--- config.mk ---
export PLATFORM = ihp-sg13g2
export DESIGN_NAME = mult_div_unit
export DESIGN_NICKNAME = d
export VERILOG_FILES = /design/src/rtl/mult_div_unit.sv
export SDC_FILE = /design/constraint.sdc
export NUM_CORES = 1
export LEC_CHECK = 0
export BUFFER_PORTS_ARGS = -buffer_cell sg13g2_buf_2
export CAP_MARGIN = 0
export CORE_UTILIZATION = 35
export CTS_BUF_LIST = sg13g2_buf_4 sg13g2_buf_8 sg13g2_buf_16
export CTS_CLUSTER_SIZE = 8
export DETAILED_ROUTE_END_ITERATION = 12
export HOLD_SLACK_MARGIN = 0.05
export PLACE_DENSITY = 0.64
export SETUP_SLACK_MARGIN = 0.15
export SYNTH_ARGS = -nofsm -noshare
export SYNTH_HDL_FRONTEND = slang
export SYNTH_SLANG_ARGS = --single-unit
--- constraint.sdc ---
create_clock -name clk -period 2.8 [get_ports clk]
set_clock_uncertainty 0.15 [all_clocks]
set_input_delay 0.28 -clock clk [delete_from_list [all_inputs] [get_ports clk]]
set_output_delay 0.28 -clock clk [all_outputs]
set_load 0.01 [all_outputs]
--- src/rtl/mult_div_unit.sv ---
// mult_div_unit: iterative radix-2 multiply/divide (signed and unsigned), one result bit per cycle.
// Signed operations run on magnitudes; result signs are fixed up in a dedicated FIX state.
module mult_div_unit #(
    parameter int WIDTH = 32
) (
    input  logic             clk,
    input  logic             reset,
    input  logic             start,
    input  logic             clear,
    input  logic [1:0]       op,
    input  logic [WIDTH-1:0] a,
    input  logic [WIDTH-1:0] b,
    output logic [WIDTH-1:0] hi,
    output logic [WIDTH-1:0] lo,
    output logic             busy,
    output logic             done,
    output logic             div_zero
);
    localparam int CW = $clog2(WIDTH);

    typedef enum logic [1:0] {IDLE, CALC, FIX, DONE} state_t;

    state_t             state_q, state_d;
    logic [CW-1:0]      cnt_q, cnt_d;
    logic               div_q, div_d;
    logic [WIDTH-1:0]   a_q, a_d, b_q, b_d, hi_q, hi_d, lo_q, lo_d;
    logic [2*WIDTH-1:0] acc_q, acc_d;
    logic               neg_q, neg_d, rneg_q, rneg_d, done_q, done_d, dz_q, dz_d;

    logic               sgn;
    logic [WIDTH-1:0]   a_mag, b_mag, quo_fix, rem_fix;
    logic [WIDTH:0]     msum, shifted, trial;
    logic [2*WIDTH-1:0] prod_fix;

    always_comb begin
        sgn      = ~op[0];
        a_mag    = (sgn && a[WIDTH-1]) ? -a : a;
        b_mag    = (sgn && b[WIDTH-1]) ? -b : b;
        msum     = {1'b0, acc_q[2*WIDTH-1:WIDTH]} + (acc_q[0] ? {1'b0, a_q} : {(WIDTH+1){1'b0}});
        shifted  = {acc_q[2*WIDTH-1:WIDTH], acc_q[WIDTH-1]};
        trial    = shifted - {1'b0, b_q};
        prod_fix = neg_q ? -acc_q : acc_q;
        quo_fix  = neg_q ? -acc_q[WIDTH-1:0] : acc_q[WIDTH-1:0];
        rem_fix  = rneg_q ? -acc_q[2*WIDTH-1:WIDTH] : acc_q[2*WIDTH-1:WIDTH];
    end

    always_comb begin
        state_d = state_q;
        cnt_d   = cnt_q;
        div_d   = div_q;
        a_d     = a_q;
        b_d     = b_q;
        acc_d   = acc_q;
        hi_d    = hi_q;
        lo_d    = lo_q;
        neg_d   = neg_q;
        rneg_d  = rneg_q;
        dz_d    = dz_q;
        done_d  = 1'b0;
        if (clear) begin
            state_d = IDLE;
            cnt_d   = '0;
        end else begin
            case (state_q)
                IDLE: if (start) begin
                    div_d  = op[1];
                    a_d    = a_mag;
                    b_d    = b_mag;
                    neg_d  = sgn && (a[WIDTH-1] ^ b[WIDTH-1]);
                    rneg_d = sgn && a[WIDTH-1];
                    dz_d   = op[1] && (b == '0);
                    cnt_d  = '0;
                    // Multiplier (or dividend) sits in the low half and is consumed one bit per cycle
                    acc_d  = {{WIDTH{1'b0}}, op[1] ? a_mag : b_mag};
                    if (op[1] && (b == '0)) begin
                        hi_d    = a;
                        lo_d    = '1;
                        state_d = DONE;
                    end else begin
                        state_d = CALC;
                    end
                end
                CALC: begin
                    acc_d = !div_q ? {msum, acc_q[WIDTH-1:1]} :
                            !trial[WIDTH] ? {trial[WIDTH-1:0], acc_q[WIDTH-2:0], 1'b1} :
                                            {shifted[WIDTH-1:0], acc_q[WIDTH-2:0], 1'b0};
                    cnt_d = cnt_q + 1'b1;
                    if (cnt_q == CW'(WIDTH-1)) begin
                        cnt_d   = '0;
                        state_d = FIX;
                    end
                end
                FIX: begin
                    hi_d    = div_q ? rem_fix : prod_fix[2*WIDTH-1:WIDTH];
                    lo_d    = div_q ? quo_fix : prod_fix[WIDTH-1:0];
                    state_d = DONE;
                end
                default: begin
                    done_d  = 1'b1;
                    state_d = IDLE;
                end
            endcase
        end
    end

    always_ff @(posedge clk or negedge reset) begin
        if (!reset) begin
            state_q <= IDLE;
            cnt_q   <= '0;
            div_q   <= 1'b0;
            a_q     <= '0;
            b_q     <= '0;
            acc_q   <= '0;
            hi_q    <= '0;
            lo_q    <= '0;
            neg_q   <= 1'b0;
            rneg_q  <= 1'b0;
            dz_q    <= 1'b0;
            done_q  <= 1'b0;
        end else begin
            state_q <= state_d;
            cnt_q   <= cnt_d;
            div_q   <= div_d;
            a_q     <= a_d;
            b_q     <= b_d;
            acc_q   <= acc_d;
            hi_q    <= hi_d;
            lo_q    <= lo_d;
            neg_q   <= neg_d;
            rneg_q  <= rneg_d;
            dz_q    <= dz_d;
            done_q  <= done_d;
        end
    end

    assign hi       = hi_q;
    assign lo       = lo_q;
    assign busy     = state_q != IDLE;
    assign done     = done_q;
    assign div_zero = dz_q;
endmodule
# --- After elaboration in Yosys (flattened, before gate mapping) ---
# Index checks and enable logic that the tools add are counted.
classes:
  n_eq_ne: 7
  reduce_logical: 16
  addsub: 8
  mux: 30
  bitwise_logic: 3
op_table:
  columns: ["operator", "count"]
  rows:
  - ["$mux 32", 12]
  - ["$mux 64", 4]
  - ["$neg 32->32", 4]
  - ["$pmux 32 s2", 2]
  - ["$pmux 64 s2", 1]
  - ["$neg 64->64", 1]
  - ["$add 32x32->33", 1]
  - ["$sub 33x32->33", 1]
  - ["$logic_not 32->1", 1]
  - ["$mux 5", 3]
  - ["$pmux 5 s2", 1]
  - ["$mux 2", 4]
  - ["$ne 3x3->1 const B", 2]
  - ["$pmux 2 s3", 1]
  - ["$reduce_and 3->1", 2]
  - ["$reduce_bool 2->1", 3]
  - ["$add 5x1->5 const B", 1]
  - ["$eq 5x5->1 const B", 1]
  - ["$logic_and 1x1->1", 4]
  - ["$ne 2x2->1 const B", 2]
  - ["$reduce_and 2->1", 2]
  - ["$reduce_and 4->1", 1]
  - ["$reduce_bool 3->1", 1]
  - ["$reduce_or 3->1", 1]
  - ["other kinds (6)", 8]
word_totals:
  regBits: 204
  output_inout_bits: 67
  word_cells: 76
  inputBits: 70

# --- Longest topological paths before layout ---
# Gate-level depths: netlist of the first run.
depth:
  depth_word: 6
  depth_mapped: 21

# --- Worst setup path before layout of the first run ---
# No wires, ideal clock.
synth_timing:
  path_kind: "input port to flip-flop"
  startpoint: "input port b[0]"
  endpoint: "register hi_q[20] (netlist: hi[20])"
  stages: 18
  setup_time_ns: 0.118
  arrival_time_ns: 2.348
  path_buffers: 7
  slack_ns: 0.184
  path_cell_list: "buf_8 nor4_2 nand4_1 nor4_2 nand3_1 buf_4 nor4_2 and3_1 buf_4 nand3b_1 buf_4 nor4_2 a21oi_2 or3_1 buf_8 buf_16 buf_16 mux2_1"
synth_between:
  elab_chain_cells: 4
synth_rtl:
  columns: ["element", "line", "source"]
  rows:
  - ["from (decl)", "12", "input logic [WIDTH-1:0] b,"]
  - ["$logic_not 32->1", "75", "if (op[1] && (b == '0)) begin"]
  - ["$logic_and 1x1->1", "75", null]
  - ["$ne 2x2->1 (no source line)", null, null]
  - ["$reduce_and 4->1 (no source line)", null, null]
  - ["to (signal assigned)", "127", "hi_q <= hi_d;"]
  - ["to (decl)", "26", "logic [WIDTH-1:0] a_q, a_d, b_q, b_d, hi_q, hi_d, lo_q, lo_d;"]
# No other way between the ends.
# A chain may end at the register's enable or synchronous reset.

# --- Worst setup path in the final report of the first run ---
layout_timing:
  startpoint: "register acc_q[0]"
  endpoint: "register hi_q[18] (netlist: hi[18])"
layout_between:
  elab_chain_cells: 4
layout_rtl:
  columns: ["element", "line", "source"]
  rows:
  - ["from (decl)", "27", "logic [2*WIDTH-1:0] acc_q, acc_d;"]
  - ["from (signal assigned)", "113", "acc_q <= '0;"]
  - ["from (signal assigned)", "126", "acc_q <= acc_d;"]
  - ["$neg 64->64", "42", "prod_fix = neg_q ? -acc_q : acc_q;"]
  - ["$mux 64", "42", null]
  - ["$mux 32", "94", "hi_d = div_q ? rem_fix : prod_fix[2*WIDTH-1:WIDTH];"]
  - ["$pmux 32 s2", "64", "case (state_q)"]
# No other way between the ends.

==> run_results.csv, run 1 <==
group,metric,value,unit
setup_path,timing.critical_path.from,"acc_q[0]",
status,outcome,"completed",
floorplan,tapCellCount,0,
timing,slew_headroom,78.77,%
setup_path,r2r-start,"acc_q[0]",
finish,area_growth_syn_to_layout,16.07,%
global_routing,antenna_found_initial,0,
yosys,netlist_instances,2378,
finish,final_common_cell,"buf_1",
yosys,syn_nets,2448,
yosys,yosysTopAreaCellShare,32.05,%
yosys,yosysWarnings,1,
yosys,synth.largest_area_cell,"dfrbpq_1",
timing,setup_viol,0,
setup_path,critPathKind,"flop to flop",
placed_design,portBuffers,136,
routing,ant_nets,0,
global_routing,grt_max_degree,9,
global_routing,gr-total-overflow,0,
setup_path,worstSetupStartpointType,"flop",
timing,tightestPinTransition,532.3,ps
job,drv_cap,0,
clocking,cts_sinks,204,
yosys,seq_area_frac_synth,32.05,%
timing,rsz0062_at_grt,"yes",
routing,drt-initial-drc-count,1470,
clocking,root_buffer,"buf_16",
routing,wirelength,86.82,mm
routing,wl_per_cell,32.66,µm
global_routing,track_usage,9.710,%
routing,first_pass_iters,5,
global_routing,grt_pass1_vias,16711,
placed_design,dp_hpwl,70.12,mm
setup_path,cp-end-kind,"flop",
clocking,cts_tree,"done",
timing,hold_viol_final,0,
timing,fmax,0.3663,GHz
pwr,vdd_drop_max,5939,µV
global_routing,grt_pass1_wl,125.5,mm
floorplan,row_count,78,
timing,drv_slew,0,
finish,fin_nets,2727,
yosys,synthFlopType,"dfrbpq_1",
clocking,clk-insertion-delay-late,260,ps
routing,num_vias,18083,
clocking,clockBufferDepth,3,
pwr,p_total,10.91,mW
min_path,hp-class,"input pin to flop",
clocking,clk_transition_reported_paths,30,ps
yosys,avgSynthCellArea,13.11,µm²
timing,post-route-min-period,2730,ps
timing,post-route-period-util,97.51,%
setup_path,worstPathRequired,2780,ps
floorplan,die_w,333.5,µm
placed_design,placed_cell_area,32400,µm²
finish,finalInstanceArea,36190,µm²
timing,drv_fanout,0,
yosys,netlist_area,31180,µm²
clocking,cts_htree_levels,2,
setup_path,cp_max_fo,5,
floorplan,ios,137,
clocking,numCtsBuffers,31,
placed_design,globalplace.congestion,0.5363,
finish,antenna_cells,0,
routing,drt_drc_violations_left,0,
pwr,cellPowerDensity,301.4,nW/µm²
min_path,min_from,"b[3]",
floorplan,dieArea,111200,µm²
floorplan,die_h,333.5,µm
finish,drive_above_1_share,16.06,%
setup_path,cp_data_arrival_time,2720,ps
finish,layout.cells.most_common_list,"buf_1, o21ai_1, nand2_1",
floorplan,initial_core_util,35.48,%
yosys,ys_ff_latch,204,
yosys,synth_cell_types,33,
floorplan,core-area,87890,µm²
routing,via_per_inst,6.803,
yosys,yosys-top-cells-area,"dfrbpq_1, o21ai_1, xnor2_1, nand2_1, buf_1",
pwr,p_leak,3442,nW
report_power, final:
part | internal (mW) | total, mW | switching [mW]
registers | 4.49 | 4.87 | 0.378
clock network | 1.72 | 2.68 | 0.954
logic | 1.43 | 3.37 | 1.94
total | 7.63 | 10.9 | 3.27
worst max-delay path: stages, from the launching register on:
cell	delay (ps)
dfrbpq_2	210
or4_1	190
or4_1	220
nor4_2	150
nand4_1	170
buf_1	110
or4_1	180
nor4_2	120
buf_2	120
o21ai_1	150
or2_2	210
buf_1	80
o21ai_1	100
xor2_1	210
nor2_1	80
a21oi_2	70
o21ai_1	60
what timing repair did:
| action | CTS | global route |
|---|---|---|
| setup buffers | 23 | 57 |
| hold endpoints to repair | 1 | 0 |
| setup endpoints to repair | 50 | 96 |
| pin swaps | 20 | 108 |
| hold buffers | 1 | 0 |
| gates resized for setup | 20 | 207 |
state kept, by name (all words and copies together), names as in the netlist:
signal,count
lo,32
hi,32
done,1
rneg_q,1
acc_q,64
div_zero,1
neg_q,1
div_q,1
state_q,2
cnt_q,5
a_q,32
b_q,32
path summary, 6_finish.rpt:
check	end	cells after the start	slack, ps
max	hi[18]	16	70
max reg2reg	hi[18]	16	70
min	b_q[3]	4	120
min in group asynchronous	acc_q[18]	2	280
max in group asynchronous	acc_q[42]	4	1530
min reg2reg	lo[16]	2	140
area by class of cell:
type	count	area [µm²]
timing repair buffer	568	5799
multi-input combinational	1759	18360
clock buffer	33	1497
fill	5501	51690
clock inverter	1	10.89
inverter	93	509.8
sequential	204	10020
through the flow:
stage               hold WS [ps]  std cells  setup TNS [ps]  setup WS, ps  util (%)
floorplan                  112.7       2378               0         183.6         -
global placement           131.6       2543          -729.3        -80.03     36.87
detailed placement         130.1       2543           -7472        -191.3     36.87
CTS                        103.2       2601               0         130.0     38.93
global route               96.10       2658          -385.5        -84.77     41.18
finish                     123.4       2658               0         69.63     41.18
Yosys cell counts, types with 23 or more instances:
master	number
buf_2	30
nor4_1	24
a21oi_1	182
a221oi_1	26
buf_1	263
xor2_1	69
a22oi_1	67
a21o_1	61
nor2b_1	53
nand2b_1	57
a21oi_2	23
inv_1	93
nand3_1	41
dfrbpq_1	204
xnor2_1	172
nor2_1	166
nand2_1	281
or2_1	26
nor3_1	62
mux2_1	36
and2_1	31
o21ai_1	296
routing by layer:
| metal | up-vias | global-route usage, % | routed length [µm] |
|---|---|---|---|
| Metal2 | 8550 | 24.20 | 43690 |
| Metal3 | 880 | 14.53 | 35770 |
| Metal4 | 12 | 1.165 | 7281 |
| Metal5 | - | 0 | 73 |
| Metal1 | 8641 | - | - |
logic make-up after synthesis:
group	share of synthesized area, %
compound gates	21.00
xor+xnor	11.22
buf+inv	10.63
mux	2.095
simple gates	23.00
flops	32.05
Note: power is estimated with default switching activity, not from simulation.
==> run 2: changes to the inputs <==
- CTS_BUF_LIST: sg13g2_buf_4 sg13g2_buf_8 sg13g2_buf_16 -> sg13g2_buf_8
- GPL_ROUTABILITY_DRIVEN: unset -> 0
==> run_results.csv, run 2 (synthesized netlist as in run 1, its figures left out) <==
group,metric,value,unit
status,outcome,"completed",
global_routing,grtUsagemetal4,0.9400,%
timing,fmax,0.3629,GHz
setup_path,r2r_cells,16,
finish,fin_cells,2662,
routing,ant_nets,0,
finish,antenna_cells,0,
floorplan,dieArea,111200,µm²
setup_path,critical_path.max_stage_delay,220,ps
finish,layout.cells.most_common_list,"buf_1, o21ai_1, nand2_1",
timing,tightestPinTransition,543.0,ps
placed_design,dp_cells,2543,
global_routing,grt_pass1_wl,125.3,mm
finish,finalInstanceArea,34930,µm²
finish,n_fill_cell,5649,
routing,drt-initial-drc-count,1503,
setup_path,critPathKind,"flop to flop",
finish,area_growth_syn_to_layout,12.03,%
setup_path,worstSetupStartpointType,"flop",
clocking,cts_sinks,204,
timing,rsz0062_at_grt,"yes",
global_routing,grtUsagemetal3,14.42,%
pwr,vdd_drop_max,9832,µV
finish,fin_util,39.75,%
global_routing,grt_pass1_vias,16620,
routing,wl_metal2,43.57,mm
floorplan,row_count,78,
timing,post-route-period-util,98.41,%
min_path,min_to,"b_q[3]",
finish,fin_nets,2726,
global_routing,gr-total-overflow,0,
clocking,cts_tree,"done",
job,drv_cap,0,
setup_path,crit_chain,"or4_1, or4_1, nor4_2, nand4_1, buf_1, or4_1, nor4_2, buf_2, o21ai_1, or2_2, buf_1, o21ai_1, xor2_1, nor2_1, a21oi_2, o21ai_1",
floorplan,tapCellCount,0,
setup_path,cp_max_fo,5,
timing,hold_viol_final,0,
global_routing,top_usage_layer,"Metal2",
min_path,hp-class,"input pin to flop",
floorplan,core-area,87890,µm²
setup_path,rrSetupSlack,40,ps
finish,largest_reg_flops,64,
clocking,cts_htree_levels,2,
setup_path,cp_data_arrival_time,2760,ps
global_routing,track_usage,9.680,%
routing,metal4_length,6.907,mm
min_path,min_from,"b[3]",
finish,multi_input_area,18280,µm²
global_routing,grt_max_degree,9,
pwr,cellPowerDensity,283.5,nW/µm²
clocking,numCtsBuffers,32,
clocking,clockBufferDepth,3,
finish,largest_register,"acc_q",
timing,drv_fanout,0,
clocking,root_buffer,"buf_8",
floorplan,ios,137,
routing,drt_drc_violations_left,0,
timing,holdWs,86.94,ps
routing,wirelength,86.29,mm
clocking,clk-insertion-delay-late,290,ps
floorplan,initial_core_util,35.48,%
routing,first_pass_iters,5,
timing,setup_viol,0,
routing,num_vias,17924,
routing,wl_per_cell,32.42,µm
finish,regArea,10020,µm²
floorplan,die_w,333.5,µm
floorplan,die_h,333.5,µm
global_routing,use_metal2,24.43,%
setup_path,crit_slowest_cell,"dfrbpq_2",
setup_path,cp-end-kind,"flop",
placed_design,portBuffers,136,
placed_design,placed_cell_area,32400,µm²
routing,via_per_inst,6.733,
timing,drv_slew,0,
placed_design,dp_hpwl,70.12,mm
setup_path,r2r-start,"acc_q[0]",
finish,drive_above_1_share,15.25,%
clocking,clk_transition_reported_paths,30,ps
finish,final_common_cell,"buf_1",
global_routing,antenna_found_initial,0,
setup_path,r2r-end,"hi[18]",
setup_path,worstPathRequired,2810,ps
pwr,p_leak,3473,nW
timing,post-route-min-period,2756,ps
routing,metal3_length,35.72,mm
timing,slew_headroom,78.34,%
min_path,holdPathStages,4,
## run 2: changes by cell type in the layout (fill, tap and decap cells not counted), moves of 3 or more
cell     delta
a21oi_2     -6
nor2_1      +6
buf_8      +30
nor2_2      -6
buf_1       +3
buf_2       +4
a21oi_1     +6
buf_4       +7
buf_16     -46
inv_1       +6
## run 2: report_power, final
part	switching (mW)	internal [mW]	total [mW]
Sequential	0.377	4.48	4.85
Combinational	1.93	1.41	3.34
Clock	0.825	0.882	1.71
## run 2: area by class of cell
cell class / instances / area share, %
Inverter: 93 / 1.460
Sequential cell: 204 / 28.68
Clock buffer: 33 / 2.228
Multi-Input combinational cell: 1759 / 52.32
Timing Repair Buffer: 566 / 15.17
Clock inverter: 7 / 0.1454
## run 2: metal layers
layer	vias to the layer above	part of all wire [%]
Metal5	-	0.11
Metal4	18	8.0
Metal3	805	41
Metal2	8453	50
Metal1	8648	-
## run 2: critical path: cells and delay by family (launching register included)
| family | cells | cell delay [ps] |
|---|---|---|
| and+or+nand+nor | 8 | 1340 |
| AOI/OAI and AO/OA | 4 | 400 |
| DFF | 1 | 220 |
| buffers and inverters | 3 | 310 |
| xor gates and xnor gates | 1 | 220 |
## run 2: worst max-delay path by stage
stage | startpoint | endpoint | slack [ps] | depth (start not counted)
floorplan | b[0] | hi[20] | 180 | 18
global placement | acc_q[43] | acc_q[58] | -80 | 15
detailed placement | b[0] | hi[12] | -190 | 17
CTS | acc_q[32] | acc_q[39] | 140 | 17
global route | acc_q[32] | acc_q[62] | -70 | 19
finish | acc_q[0] | hi[18] | 40 | 16
## run 2: per-stage QoR
step	TNS (ps)	setup WS (ps)	total power, mW
floorplan	0	183.6	6.878
global placement	-729.3	-80.03	7.736
detailed placement	-7472	-191.3	7.813
CTS	0	144.2	9.535
global route	-290.5	-68.07	10.32
finish	0	44.50	9.902
## run 2: timing repair
action	CTS	global route
gates resized for setup	20	151
hold endpoints to repair	1	0
setup buffers	22	56
pin swaps	21	84
setup endpoints to repair	51	94
hold buffers	1	0
